==> config.mk <==
export PLATFORM = ihp-sg13g2
export DESIGN_NAME = trng_burst_sequencer
export DESIGN_NICKNAME = d
export VERILOG_FILES = /design/src/rtl/trng_pkg.sv /design/src/rtl/trng_word_serializer.sv /design/src/rtl/trng_burst_sequencer.sv
export SDC_FILE = /design/constraint.sdc
export NUM_CORES = 1
export LEC_CHECK = 0
export BUFFER_PORTS_ARGS = -buffer_cell sg13g2_buf_2
export CORE_ASPECT_RATIO = 0.6
export CORE_MARGIN = 35
export CORE_UTILIZATION = 51
export DETAILED_ROUTE_END_ITERATION = 7
export GPL_ROUTABILITY_DRIVEN = 1
export PLACE_DENSITY_LB_ADDON = 0.25
export RECOVER_POWER = 25
export SLEW_MARGIN = 25
export SYNTH_ARGS = -nofsm -noshare
export SYNTH_HDL_FRONTEND = slang
export SYNTH_SLANG_ARGS = --single-unit
export TNS_END_PERCENT = 5
==> constraint.sdc <==
create_clock -name i_clk -period 1.02 [get_ports i_clk]
set_input_delay 0.153 -clock i_clk [delete_from_list [all_inputs] [get_ports i_clk]]
set_output_delay 0.153 -clock i_clk [all_outputs]
set_load 0.01 [all_outputs]
==> src/rtl/trng_pkg.sv <==
// ----------------------------------------------------------------------------
// trng_pkg
// Shared definitions for the TRNG burst sequencer slice:
//   - top-level FSM state encoding (state_t)
//   - serializer handshake phase encoding (ser_phase_t)
//   - default host command bytes
//   - TRNG word geometry (32-bit words streamed as 4 bytes)
// ----------------------------------------------------------------------------
package trng_pkg;

    localparam int WORD_W         = 32;
    localparam int BYTES_PER_WORD = 4;
    localparam int BYTE_IDX_W     = $clog2(BYTES_PER_WORD);

    localparam logic [7:0] CMD_SINGLE_BYTE = 8'h52;  // 'R'
    localparam logic [7:0] CMD_BURST_BYTE  = 8'h42;  // 'B'
    localparam logic [7:0] CMD_STOP_BYTE   = 8'h53;  // 'S'

    typedef enum logic [2:0] {
        ST_IDLE,
        ST_GET_CNT,
        ST_ARM,
        ST_SETTLE,
        ST_LATCH,
        ST_SEND,
        ST_WAIT_DONE,
        ST_NEXT
    } state_t;

    typedef enum logic [1:0] {
        PH_IDLE,
        PH_SEND,
        PH_WAIT
    } ser_phase_t;

endpackage

==> src/rtl/trng_word_serializer.sv <==
// ----------------------------------------------------------------------------
// trng_word_serializer
// Captures one TRNG word on start and streams it to the UART transmitter as
// BYTES_PER_WORD bytes, MSB first. Each byte is offered with a single-cycle
// tx_dv strobe once the transmitter is idle, then the serializer waits for the
// transmitter's done strobe before offering the next byte.
// Ports:
//   clk, rst   clock and synchronous active-high reset
//   start      1-cycle request: capture word and begin sending
//   word       WORD_W-bit sample to send
//   tx_active  transmitter busy serialising
//   tx_done    1-cycle strobe: current byte has fully shifted out
//   done       1-cycle strobe, combinational: last byte of the word is done
//   tx_dv      1-cycle strobe to the transmitter (registered)
//   tx_byte    byte presented with tx_dv (registered)
// ----------------------------------------------------------------------------
module trng_word_serializer
    import trng_pkg::*;
(
    input  logic              clk,
    input  logic              rst,
    input  logic              start,
    input  logic [WORD_W-1:0] word,
    input  logic              tx_active,
    input  logic              tx_done,
    output logic              done,
    output logic              tx_dv,
    output logic [7:0]        tx_byte
);

    ser_phase_t            phase;
    logic [BYTE_IDX_W-1:0] byte_idx;
    logic [WORD_W-1:0]     shreg;
    logic                  last_byte;

    assign last_byte = (byte_idx == BYTE_IDX_W'(BYTES_PER_WORD - 1));
    assign done      = (phase == PH_WAIT) && tx_done && last_byte;

    // Handshake control; tx_dv defaults low so it can only ever be a
    // single-cycle pulse per byte.
    always_ff @(posedge clk) begin
        if (rst) begin
            phase    <= PH_IDLE;
            byte_idx <= '0;
            tx_dv    <= 1'b0;
            tx_byte  <= 8'h00;
        end else begin
            tx_dv <= 1'b0;
            case (phase)
                PH_IDLE: begin
                    if (start) begin
                        byte_idx <= '0;
                        phase    <= PH_SEND;
                    end
                end
                PH_SEND: begin
                    if (!tx_active) begin
                        tx_dv   <= 1'b1;
                        tx_byte <= shreg[WORD_W-1 -: 8];
                        phase   <= PH_WAIT;
                    end
                end
                PH_WAIT: begin
                    if (tx_done) begin
                        byte_idx <= byte_idx + BYTE_IDX_W'(1);
                        phase    <= last_byte ? PH_IDLE : PH_SEND;
                    end
                end
                default: phase <= PH_IDLE;
            endcase
        end
    end

    // Data path: no reset, the word is always loaded before it is used.
    always_ff @(posedge clk) begin
        if (start && (phase == PH_IDLE)) begin
            shreg <= word;
        end else if ((phase == PH_WAIT) && tx_done) begin
            shreg <= {shreg[WORD_W-9:0], 8'h00};
        end
    end

endmodule

==> src/rtl/trng_burst_sequencer.sv <==
// ----------------------------------------------------------------------------
// trng_burst_sequencer
// Command-driven scheduler between the TRNG core and the UART. Decodes host
// command bytes, sequences the TRNG (reset pulse, enable, settle window,
// sample) and streams each 32-bit sample to the UART transmitter MSB first.
// 'R' returns one word, 'B' followed by a count N returns N words (0 = 256),
// 'S' ends a running request after the word currently in flight.
// Ports:
//   i_clk, i_rst   clock and synchronous active-high reset
//   i_rx_dv        1-cycle strobe: i_rx_byte is valid
//   i_rx_byte      received command/count byte
//   o_tx_dv        1-cycle strobe to UART TX
//   o_tx_byte      byte to transmit
//   i_tx_active    UART TX busy
//   i_tx_done      1-cycle strobe: byte fully shifted out
//   o_trng_rst     TRNG core reset
//   o_trng_en      TRNG core enable
//   i_trng_data    TRNG output word
//   o_busy         high whenever the FSM is not idle
//   o_words_left   remaining words including the one in flight
// ----------------------------------------------------------------------------
module trng_burst_sequencer
    import trng_pkg::*;
#(
    parameter int         SETTLE_CYCLES = 32,
    parameter int         RST_CYCLES    = 2,
    parameter logic [7:0] CMD_SINGLE    = CMD_SINGLE_BYTE,
    parameter logic [7:0] CMD_BURST     = CMD_BURST_BYTE,
    parameter logic [7:0] CMD_STOP      = CMD_STOP_BYTE
) (
    input  logic              i_clk,
    input  logic              i_rst,
    input  logic              i_rx_dv,
    input  logic [7:0]        i_rx_byte,
    output logic              o_tx_dv,
    output logic [7:0]        o_tx_byte,
    input  logic              i_tx_active,
    input  logic              i_tx_done,
    output logic              o_trng_rst,
    output logic              o_trng_en,
    input  logic [WORD_W-1:0] i_trng_data,
    output logic              o_busy,
    output logic [8:0]        o_words_left
);

    localparam int CNT_MAX = (SETTLE_CYCLES > RST_CYCLES) ? SETTLE_CYCLES : RST_CYCLES;
    localparam int CNT_W   = $clog2(CNT_MAX + 1);

    state_t           state;
    logic [CNT_W-1:0] cyc_cnt;
    logic             stop_pending;
    logic             stop_hit;
    logic             ser_start;
    logic             ser_done;

    assign stop_hit  = i_rx_dv && (i_rx_byte == CMD_STOP);
    assign ser_start = (state == ST_LATCH);

    trng_word_serializer u_serializer (
        .clk       (i_clk),
        .rst       (i_rst),
        .start     (ser_start),
        .word      (i_trng_data),
        .tx_active (i_tx_active),
        .tx_done   (i_tx_done),
        .done      (ser_done),
        .tx_dv     (o_tx_dv),
        .tx_byte   (o_tx_byte)
    );

    // Top FSM. TRNG controls and o_busy are registered and updated on the
    // transition into the state that owns them.
    always_ff @(posedge i_clk) begin
        if (i_rst) begin
            state        <= ST_IDLE;
            cyc_cnt      <= '0;
            stop_pending <= 1'b0;
            o_trng_rst   <= 1'b1;
            o_trng_en    <= 1'b0;
            o_busy       <= 1'b0;
            o_words_left <= 9'd0;
        end else begin
            // Stop is remembered from arming onwards; in GET_CNT the byte
            // is a count and in IDLE there is nothing to stop.
            if (stop_hit && (state != ST_IDLE) && (state != ST_GET_CNT)) begin
                stop_pending <= 1'b1;
            end

            case (state)
                ST_IDLE: begin
                    if (i_rx_dv && (i_rx_byte == CMD_SINGLE)) begin
                        o_words_left <= 9'd1;
                        cyc_cnt      <= '0;
                        o_busy       <= 1'b1;
                        state        <= ST_ARM;
                    end else if (i_rx_dv && (i_rx_byte == CMD_BURST)) begin
                        o_busy <= 1'b1;
                        state  <= ST_GET_CNT;
                    end
                end
                ST_GET_CNT: begin
                    if (i_rx_dv) begin
                        o_words_left <= (i_rx_byte == 8'h00) ? 9'd256 : {1'b0, i_rx_byte};
                        cyc_cnt      <= '0;
                        state        <= ST_ARM;
                    end
                end
                ST_ARM: begin
                    if (cyc_cnt == CNT_W'(RST_CYCLES - 1)) begin
                        cyc_cnt    <= '0;
                        o_trng_rst <= 1'b0;
                        o_trng_en  <= 1'b1;
                        state      <= ST_SETTLE;
                    end else begin
                        cyc_cnt <= cyc_cnt + CNT_W'(1);
                    end
                end
                ST_SETTLE: begin
                    if (cyc_cnt == CNT_W'(SETTLE_CYCLES - 1)) begin
                        cyc_cnt <= '0;
                        state   <= ST_LATCH;
                    end else begin
                        cyc_cnt <= cyc_cnt + CNT_W'(1);
                    end
                end
                ST_LATCH: begin
                    state <= ST_SEND;
                end
                ST_SEND: begin
                    // Mirrors the serializer: the byte goes out when TX is idle.
                    if (!i_tx_active) begin
                        state <= ST_WAIT_DONE;
                    end
                end
                ST_WAIT_DONE: begin
                    if (i_tx_done) begin
                        state <= ser_done ? ST_NEXT : ST_SEND;
                    end
                end
                ST_NEXT: begin
                    // A finished or stopped request leaves nothing outstanding,
                    // so the counter is cleared rather than left mid-count.
                    if ((o_words_left <= 9'd1) || stop_pending || stop_hit) begin
                        o_words_left <= 9'd0;
                        stop_pending <= 1'b0;
                        o_trng_rst   <= 1'b1;
                        o_trng_en    <= 1'b0;
                        o_busy       <= 1'b0;
                        state        <= ST_IDLE;
                    end else begin
                        o_words_left <= o_words_left - 9'd1;
                        cyc_cnt      <= '0;
                        state        <= ST_SETTLE;
                    end
                end
                default: begin
                    state <= ST_IDLE;
                end
            endcase
        end
    end

endmodule

[Word level (Yosys, flattened, before mapping)]
Cells that the tools add are included.
Word-level totals
  bits in registers: 67
  output and inout bits: 21
Operators by class
  eq/ne operators: 28
  multiplexer cells: 44
  bitwise operators: 2
  magnitude comparators: 1
  add/subtract/negate cells: 3
  reduce and logical (&&, ||, !) cells: 29
Operator list (number)
  two-way mux 32 bit: 2
  two-way mux 9 bit: 4
  two-way mux 6 bit: 5
  case mux 6 bit (5 select lines): 1
  case mux 9 bit (3 select lines): 1
  equality test 8 x 7 -> 1 bit (second input constant): 3
  case mux 3 bit (8 select lines): 1
  two-way mux 3 bit: 7
  != test 2 bit (second input constant): 10
  AND reduction 3 bit: 5
  two-way mux 2 bit: 7
  equality test 3 bit (second input constant): 4
  two-way mux 1 bit: 11
  less-or-equal comparator 9 x 1 -> 1 bit (second input constant): 1
  subtractor 9 x 1 -> 9 bit (second input constant): 1
  logical AND 1 bit: 8
  zero test 8 bit: 1
  nonzero test 2 bit: 4
  adder 6 x 1 -> 6 bit (second input constant): 1
  equality test 3 x 2 -> 1 bit (second input constant): 2
  equality test 6 x 1 -> 1 bit (second input constant): 1
  equality test 6 x 5 -> 1 bit (second input constant): 1
  case mux 1 bit (2 select lines): 3
  case mux 2 bit (3 select lines): 1
  other kinds (18): 22

[Logic depth before layout (Yosys ltp)]
Gate-level depths: netlist of run 1.
  word-level depth: 7
  depth in mapped cells: 8

[Cells and area by module]
From an unflattened synthesis of run 1, not the netlist that was laid out.
Second synthesis, totals
  cell total of the unflattened synthesis: 418
  area, all modules: 6947.2 um^2
Modules (own cells, without submodules)
  trng_word_serializer: cells an instance 211, area each 4075.1 um^2, times used 1, sequential area each 2204.5 um^2
  trng_burst_sequencer: cells an instance 207, area each 2872.0 um^2, times used 1, sequential area each 1077.8 um^2

[Worst setup path before layout of run 1]
No wires, ideal clock.
  path type: register to register
  start point: register state[1]
  end point: register state[0]
  arrival: 1002 ps
  setup time: 125 ps
  period minus slack after synthesis: 1127 ps
  cell stages (with the launch flop): 9
  slack: -107 ps
  path through: dfrbpq_1 buf_8 and3_1 nand2b_2 a221oi_1 buf_8 nor2_2 o21ai_1 nor2b_1
On the way
  longest elaborated chain between the ends: 3
RTL lines
  from (decl): line trng_burst_sequencer.sv:49  | state_t state;
  from (signal assigned): line trng_burst_sequencer.sv:137  | state <= ser_done ? ST_NEXT : ST_SEND;
  equality test 3 x 2 -> 1 bit, or another cell as far along: line trng_burst_sequencer.sv:89  | case (state)
  != test 2 bit (no line) / != test 3 bit (equally long branches)
  AND reduction 6 bit (no line)
Several ways; a longest one is shown, not always the timed one.
A chain may end at the register's enable or synchronous reset.

[Worst setup path after layout of run 1]
  start point: register state[2]
  end point: register o_words_left[1]
On the way
  longest elaborated chain between the ends: 3
RTL lines
  equality test 3 x 1 -> 1 bit, or another cell as far along: line trng_burst_sequencer.sv:89
  != test 2 bit (no line) / nonzero test 3 bit (equally long branches)
  AND reduction 3 bit (no line)
  to (signal assigned): line trng_burst_sequencer.sv:103  | o_words_left <= (i_rx_byte == 8'h00) ? 9'd256 : {1'b0, i_rx_byte};
  to (signal assigned): line trng_burst_sequencer.sv:151  | o_words_left <= o_words_left - 9'd1;
  to (decl): line trng_burst_sequencer.sv:43  | output logic [8:0] o_words_left
Several ways; a longest one is shown, not always the timed one.

==> results of run 1 <==
## timing repair
| action | 4_1_cts | 5_1_grt |
|---|---|---|
| setup endpoints to repair | 54 | 61 |
| setup buffers | 14 | 3 |
| pin swaps | 25 | 17 |
| gates cloned | 0 | 0 |
| resized for setup | 37 | 17 |
## stage by stage
step	TNS [ps]	util, %	setup slack, ps	instance area [sq um]
6_report	-3520	81.2	-187	9220
3_3_place_gp	-4510	70.5	-268	8010
5_1_grt	-6820	81.2	-245	9220
4_1_cts	-2220	80.4	-143	9130
3_5_place_dp	-6650	70.5	-338	8010
2_1_floorplan	-1820	-	-107	6750
## final cells by class
type,count,share of cell area [%]
repair buffers,192,19.0
tie cells,67,5.27
clock buffers,17,8.13
inverters,13,0.767
clock inverters,13,0.767
multi-input cells,291,30.4
flip-flops and latches,67,35.7
## sequential cells by signal, indices dropped and copies added (netlist names), 2 cells and up
name                   count
u_serializer.tx_byte       8
u_serializer.phase         2
o_words_left               9
u_serializer.byte_idx      2
state                      3
cyc_cnt                    6
u_serializer.shreg        32
## path summary, 6_finish.rpt
path                                from                     end  slack [ps]  depth (start not counted)
setup reg to reg                state[2]         o_words_left[1]        -190                          9
setup / recovery                state[2]         o_words_left[1]        -190                          9
hold reg to reg   u_serializer.shreg[20]  u_serializer.shreg[20]         290                          2
hold / removal            i_trng_data[3]   u_serializer.shreg[3]          20                          3
## cells in the final DEF (no fill, tap or decap), types with 13 or more instances in the layout
cell and instances:
a21oi_1 31, buf_16 16, buf_2 83, nor2b_1 13
nor2_1 19, o21ai_1 30, tiehi 67, buf_1 93
a22oi_1 31, inv_1 26, nand2_1 87, dfrbpq_1 63
## cells by family after synthesis
family,after synthesis
mux,4
xor+xnor,1
compound gates,104
flops,67
simple gates,182
buf+inv,36
other cells,1
## where the power goes
group          internal (mW)  switching [mW]  total [mW]
clock                   2.38           0.999        3.38
combinational          0.576           0.691        1.27
sequential              3.86          0.0790        3.94
## worst max-delay path: cells and delay by family (launching register included)
kind | cells | cell delay (ps)
DFF | 1 | 220
and+or+nand+nor | 3 | 290
AOI/OAI and AO/OA | 3 | 260
buffers and inverters | 3 | 310
## metal layers
metal | vias up | part of all wire (%)
Metal1 | 1883 | -
Metal2 | 1646 | 51
Metal3 | 131 | 43
Metal4 | 7 | 4.8
Metal5 | - | 0.39
==> flow_summary.toml, run 1 <==
[synth]
synthCells = 395
synth_cell_types = 34
ys_top_cells_by_area = "dfrbpq_1 52%, nand2_1 11%, a22oi_1 5.4%"
synth_comb_area_leader = "simple AND/OR/NAND/NOR gates"
yosysTopAreaCellShare_pct = 52.4
yosysTopAreaCell = "dfrbpq_1"
synth-compound-area-share_pct = 16.6
syn_area_per_cell_sq_um = 15.9
yosysWarningCount = 1
ys.flop_type = "dfrbpq_1"
synth_most_common_cell = "nand2_1"
synth_common_cells = "91 x nand2_1, 67 x dfrbpq_1, 34 x a21oi_1"
synth-xor-area-share_pct = 0.232
yosys.area_share.simple_pct = 25.0
synth-seq-cells = 67
syn_area_sq_um = 6270
synthMuxAreaShare_pct = 1.16
yosysSeqAreaShare_pct = 52.4

[layout]
areaGrowthSynthToFinish_pct = 47.1
antenna_cells = 0
fin_cells = 660
multi_input_area_sq_um = 2800
drive_gt1_share_pct = 22.7
nets = 694
fillers = 430
seqCellArea_sq_um = 3290

[route]
vias_per_cell = 5.56
wl_metal2_microns = 8490
dr.first_iter.drc_count = 336
wl_metal3_microns = 7150
antenna_left = 0
routed_wl_microns = 16500
via_count = 3667
wl_per_cell_microns = 25.0
dr.pass1.iters = 4
drc = 0
wl_metal4_microns = 786

[grt]
grtUsageTotal_pct = 6.50
busiest_layer = "Metal2"
antenna_found_initial = 0
grt_pass1_vias = 3724
grtUsagemetal2_pct = 15.9
grtUsagemetal3_pct = 10.4
grt_max_degree = 17
grt-ovfl-total = 0
grt_pass1_wl_microns = 24600
grt_use_metal4_pct = 0.316

[timing]
fin_crit_ps = 1210
max_freq_mhz = 828
clock_skew_ps = 7.21
drv_fanout = 1
tightest_slew_ps = 239
rsz0062_at_grt = "yes"
max_slew_margin_pct = 90.5
slew_viol_final = 0
final.period_utilization_pct = 118
whs_ps = 23.1
hold_viol = 0
layout_setup_ws_ps = -187
setup_viol = 52

[run_status]
status = "complete, but fails checks"
violations = "fanout limit, setup timing"

[clock_tree]
path_clk_slew_ps = 30
cts_buffers = 17
clock_sinks = 67
clock_latency_ps = 290
cts_hold_buf = 0
clk_path_buf_depth = 2
cts_tree = "done"
cts.htree.levels = 4
clockRootBuffer = "buf_8"

[worst_setup_path]
slowest_stage = "dfrbpq_2"
cp-start-kind = "flop"
cp_cell_sequence = "and3_1 > nand2b_2 > a221oi_1 > buf_2 > buf_2 > buf_2 > a21o_1 > nand3b_1 > o21ai_1"
crit_top_cell = "buf_2"
cp_data_required_time_ps = 1190
worst-path-max-fanout = 6
arrival_ps = 1370
end_kind = "flop"
max_stage_delay_ps = 220
worst-setup-path-type = "reg -> reg"

[placement]
dpl.hpwl_microns = 11900
io_buffers = 65
dpl.cell_count = 614
gp_congestion = 0.521

[power_and_ir_drop]
leakagePower_nw = 210
powerDensity_nw_per_um2 = 931
power_mw = 8.58
ir_worst_vdd_mv = 29.2

[die]
coreArea_sq_um = 11400
start_util_pct = 55.2
die_h_microns = 156
tap_cells = 0
row_count = 21
die_w_microns = 213
io_pins = 66
die_area_sq_um = 33200

[worst_hold_path]
hp-class = "in -> reg"

[job]
maxCapViolCount = 0
No activity file was read; power rests on OpenSTA's default activity.
==> run 2, diff against run 1 <==
CORE_UTILIZATION = 55   (was 51)
GPL_TIMING_DRIVEN = 0   (was unset)
clock period = 1.2 ns   (was 1.02 ns; I/O delays follow)
==> run 2 against run 1 <==
Compared with the run above: the run still ends with fanout limit, setup timing unresolved; via count fell by 3.7%; non-clock buffer count fell by 61; flip-flop and latch count stayed put; clock skew hardly changed; count of clock-buffer cells in the layout unchanged; sequential share of layout area up 2.6 points; worst setup slack improved by 100 ps; final cell count down 9.2%; wire length is 2.8% lower; clock power is 49% lower; power down 29%; core utilization shrank 2.4 points; critical endpoint is now o_words_left[0]; largest cell class unchanged.
==> flow_summary.toml, run 2 (synthesis gave the netlist of run 1 again) <==
[run_status]
status = "complete, but fails checks"
violations = "fanout limit, setup timing"

[worst_setup_path]
cp-start-kind = "flop"
slowest_stage = "dfrbpq_2"
worst-path-max-fanout = 7
r2r-end = "o_words_left[0]"
cp_cell_sequence = "and3_1 > nand2b_2 > a221oi_1 > buf_8 > buf_1 > nand2_1 > a221oi_1"
crit_top_cell = "a221oi_1"
worstSetupPathDepth = 7
crit_start = "state[0]"
timing.critical_path.buf_inv = 2
crit_family = "compound AO/OA/AOI/OAI gates"
r2r_setup_slack_ps = -90
end_kind = "flop"
worstReg2RegStart = "state[0]"
cp_data_required_time_ps = 1380
r2r_cells = 7
max_stage_delay_ps = 240
endpoint = "o_words_left[0]"
worst-setup-path-type = "reg -> reg"
arrival_ps = 1470

[timing]
fin_crit_ps = 1290
layout_setup_ws_ps = -87.4
setup_viol = 15
drv_fanout = 1
hold_viol = 0
max_slew_margin_pct = 87.7
rsz0062_at_grt = "yes"
tightest_slew_ps = 309
final.period_utilization_pct = 107
whs_ps = 13.8
clock_skew_ps = 6.96
setup_tns_ps = -620
slew_viol_final = 0
max_freq_mhz = 777

[layout]
largest_reg_flops = 32
nets = 633
areaGrowthSynthToFinish_pct = 37.4
multi_input_area_sq_um = 2830
reg_top3 = "u_serializer.shreg x32, o_words_left x9, u_serializer.tx_byte x8"
utilization_pct = 78.8
layout_commonest_cell = "buf_2"
seqCellArea_sq_um = 3290
fillers = 439
final_cell_mix = "78 x buf_2, 76 x nand2_1, 67 x tiehi, 61 x dfrbpq_1, 34 x a21oi_1"
antenna_cells = 0
top_register = "u_serializer.shreg"
drive_gt1_share_pct = 26.5

[grt]
antenna_found_initial = 0
grt_pass1_wl_microns = 22700
grtUsagemetal2_pct = 14.3
grt_pass1_vias = 3490
busiest_layer = "Metal2"
grt_use_metal4_pct = 0.0676
grt_max_degree = 17
grt-ovfl-total = 0
grtUsageTotal_pct = 6.24
grtUsagemetal3_pct = 10.9

[power_and_ir_drop]
power_frac_seq_pct = 55.5
p_int_mw = 4.75
power.share.clock_pct = 28.2
combinationalPowerShare_pct = 16.3
leakagePower_nw = 212
swShare_pct = 21.9
p_switching_mw = 1.33
ir_worst_vdd_mv = 11.6
powerDensity_nw_per_um2 = 707
power_mw = 6.09

[route]
dr.first_iter.drc_count = 347
antenna_left = 0
dr.pass1.iters = 4
routed_wl_microns = 16000
drc = 0
wl_per_cell_microns = 26.7
via_count = 3531
vias_per_cell = 5.89

[clock_tree]
cts.htree.levels = 4
clock_latency_ps = 340
clk_path_buf_depth = 2
cts_tree = "done"
clockRootBuffer = "buf_4"
cts_buffers = 17
path_clk_slew_ps = 30
clock_sinks = 67

[die]
die_area_sq_um = 31700
die_h_microns = 153
die_w_microns = 208
row_count = 21
start_util_pct = 57.3
coreArea_sq_um = 10900
io_pins = 66
tap_cells = 0

[placement]
dpl.hpwl_microns = 11600
gp_congestion = 0.517
post-place-ws_ps = -440
io_buffers = 64

[worst_hold_path]
hp-class = "in -> reg"

[job]
maxCapViolCount = 0
==> run 2: cell count changes in the layout (fill, tap and decap cells not counted), moves of 6 or more <==
cell           previous run  this run
buf_1                    93        30
buf_8                    11        24
buf_16                   16         4
nand2_1                  87        76
nand2_2                   4        15
dlygate4sd3_1             0         6
==> run 2: layout make-up <==
class / count / share of cell area (%)
plain buffers: 20 / 2.51
clock buffers: 17 / 4.55
clock inverters: 13 / 0.822
inverters: 13 / 0.906
multi-input cells: 291 / 32.8
flip-flops and latches: 67 / 38.2
tie cells: 67 / 5.65
repair buffers: 111 / 14.5
==> run 2: routing by layer <==
metal	routed length (microns)	vias up	share of wire [%]
Metal1	-	1764	-
Metal2	7700	1601	48
Metal3	7280	166	45
Metal4	1050	0	6.5
Metal5	0	-	0
==> run 2: worst register-to-register path: cells and delay by family, from the launching register on <==
kind            cells  stage delay (ps)
flops               1              240
compound gates      2              350
simple gates        3              330
buf+inv             2              230
==> run 2: worst min-delay path by stage <==
stage,from,end,cells after the start
floorplan,u_serializer.shreg[15],u_serializer.shreg[15],2
global placement,u_serializer.shreg[13],u_serializer.shreg[13],2
detailed placement,u_serializer.shreg[26],u_serializer.tx_byte[2],2
CTS,i_trng_data[1],u_serializer.shreg[1],3
global route,i_trng_data[1],u_serializer.shreg[1],3
finish,i_trng_data[1],u_serializer.shreg[1],3
==> run 2: power by group through the flow <==
| stage | logic (mW) | clock network [mW] | registers, mW |
|---|---|---|---|
| 2_1_floorplan | 0.552 | 0 | 3.37 |
| 3_3_place_gp | 0.728 | 0 | 3.38 |
| 3_5_place_dp | 0.788 | 0 | 3.39 |
| 4_1_cts | 0.907 | 1.72 | 3.36 |
| 5_1_grt | 1.06 | 1.82 | 3.39 |
| 6_report | 0.993 | 1.72 | 3.38 |
==> run 2: metrics by stage <==
step,std cells,cell area (sq um)
after global placement,525,7330
after global routing,599,8610
after detailed placement,546,7480
final,599,8610
after floorplan,461,6750
after CTS,592,8360
==> run 2: timing repair <==
action	CTS	global route
hold buffers	5	1
resized for setup	52	38
hold endpoints to repair	5	1
setup buffers	13	7
setup endpoints to repair	52	49
pin swaps	7	16
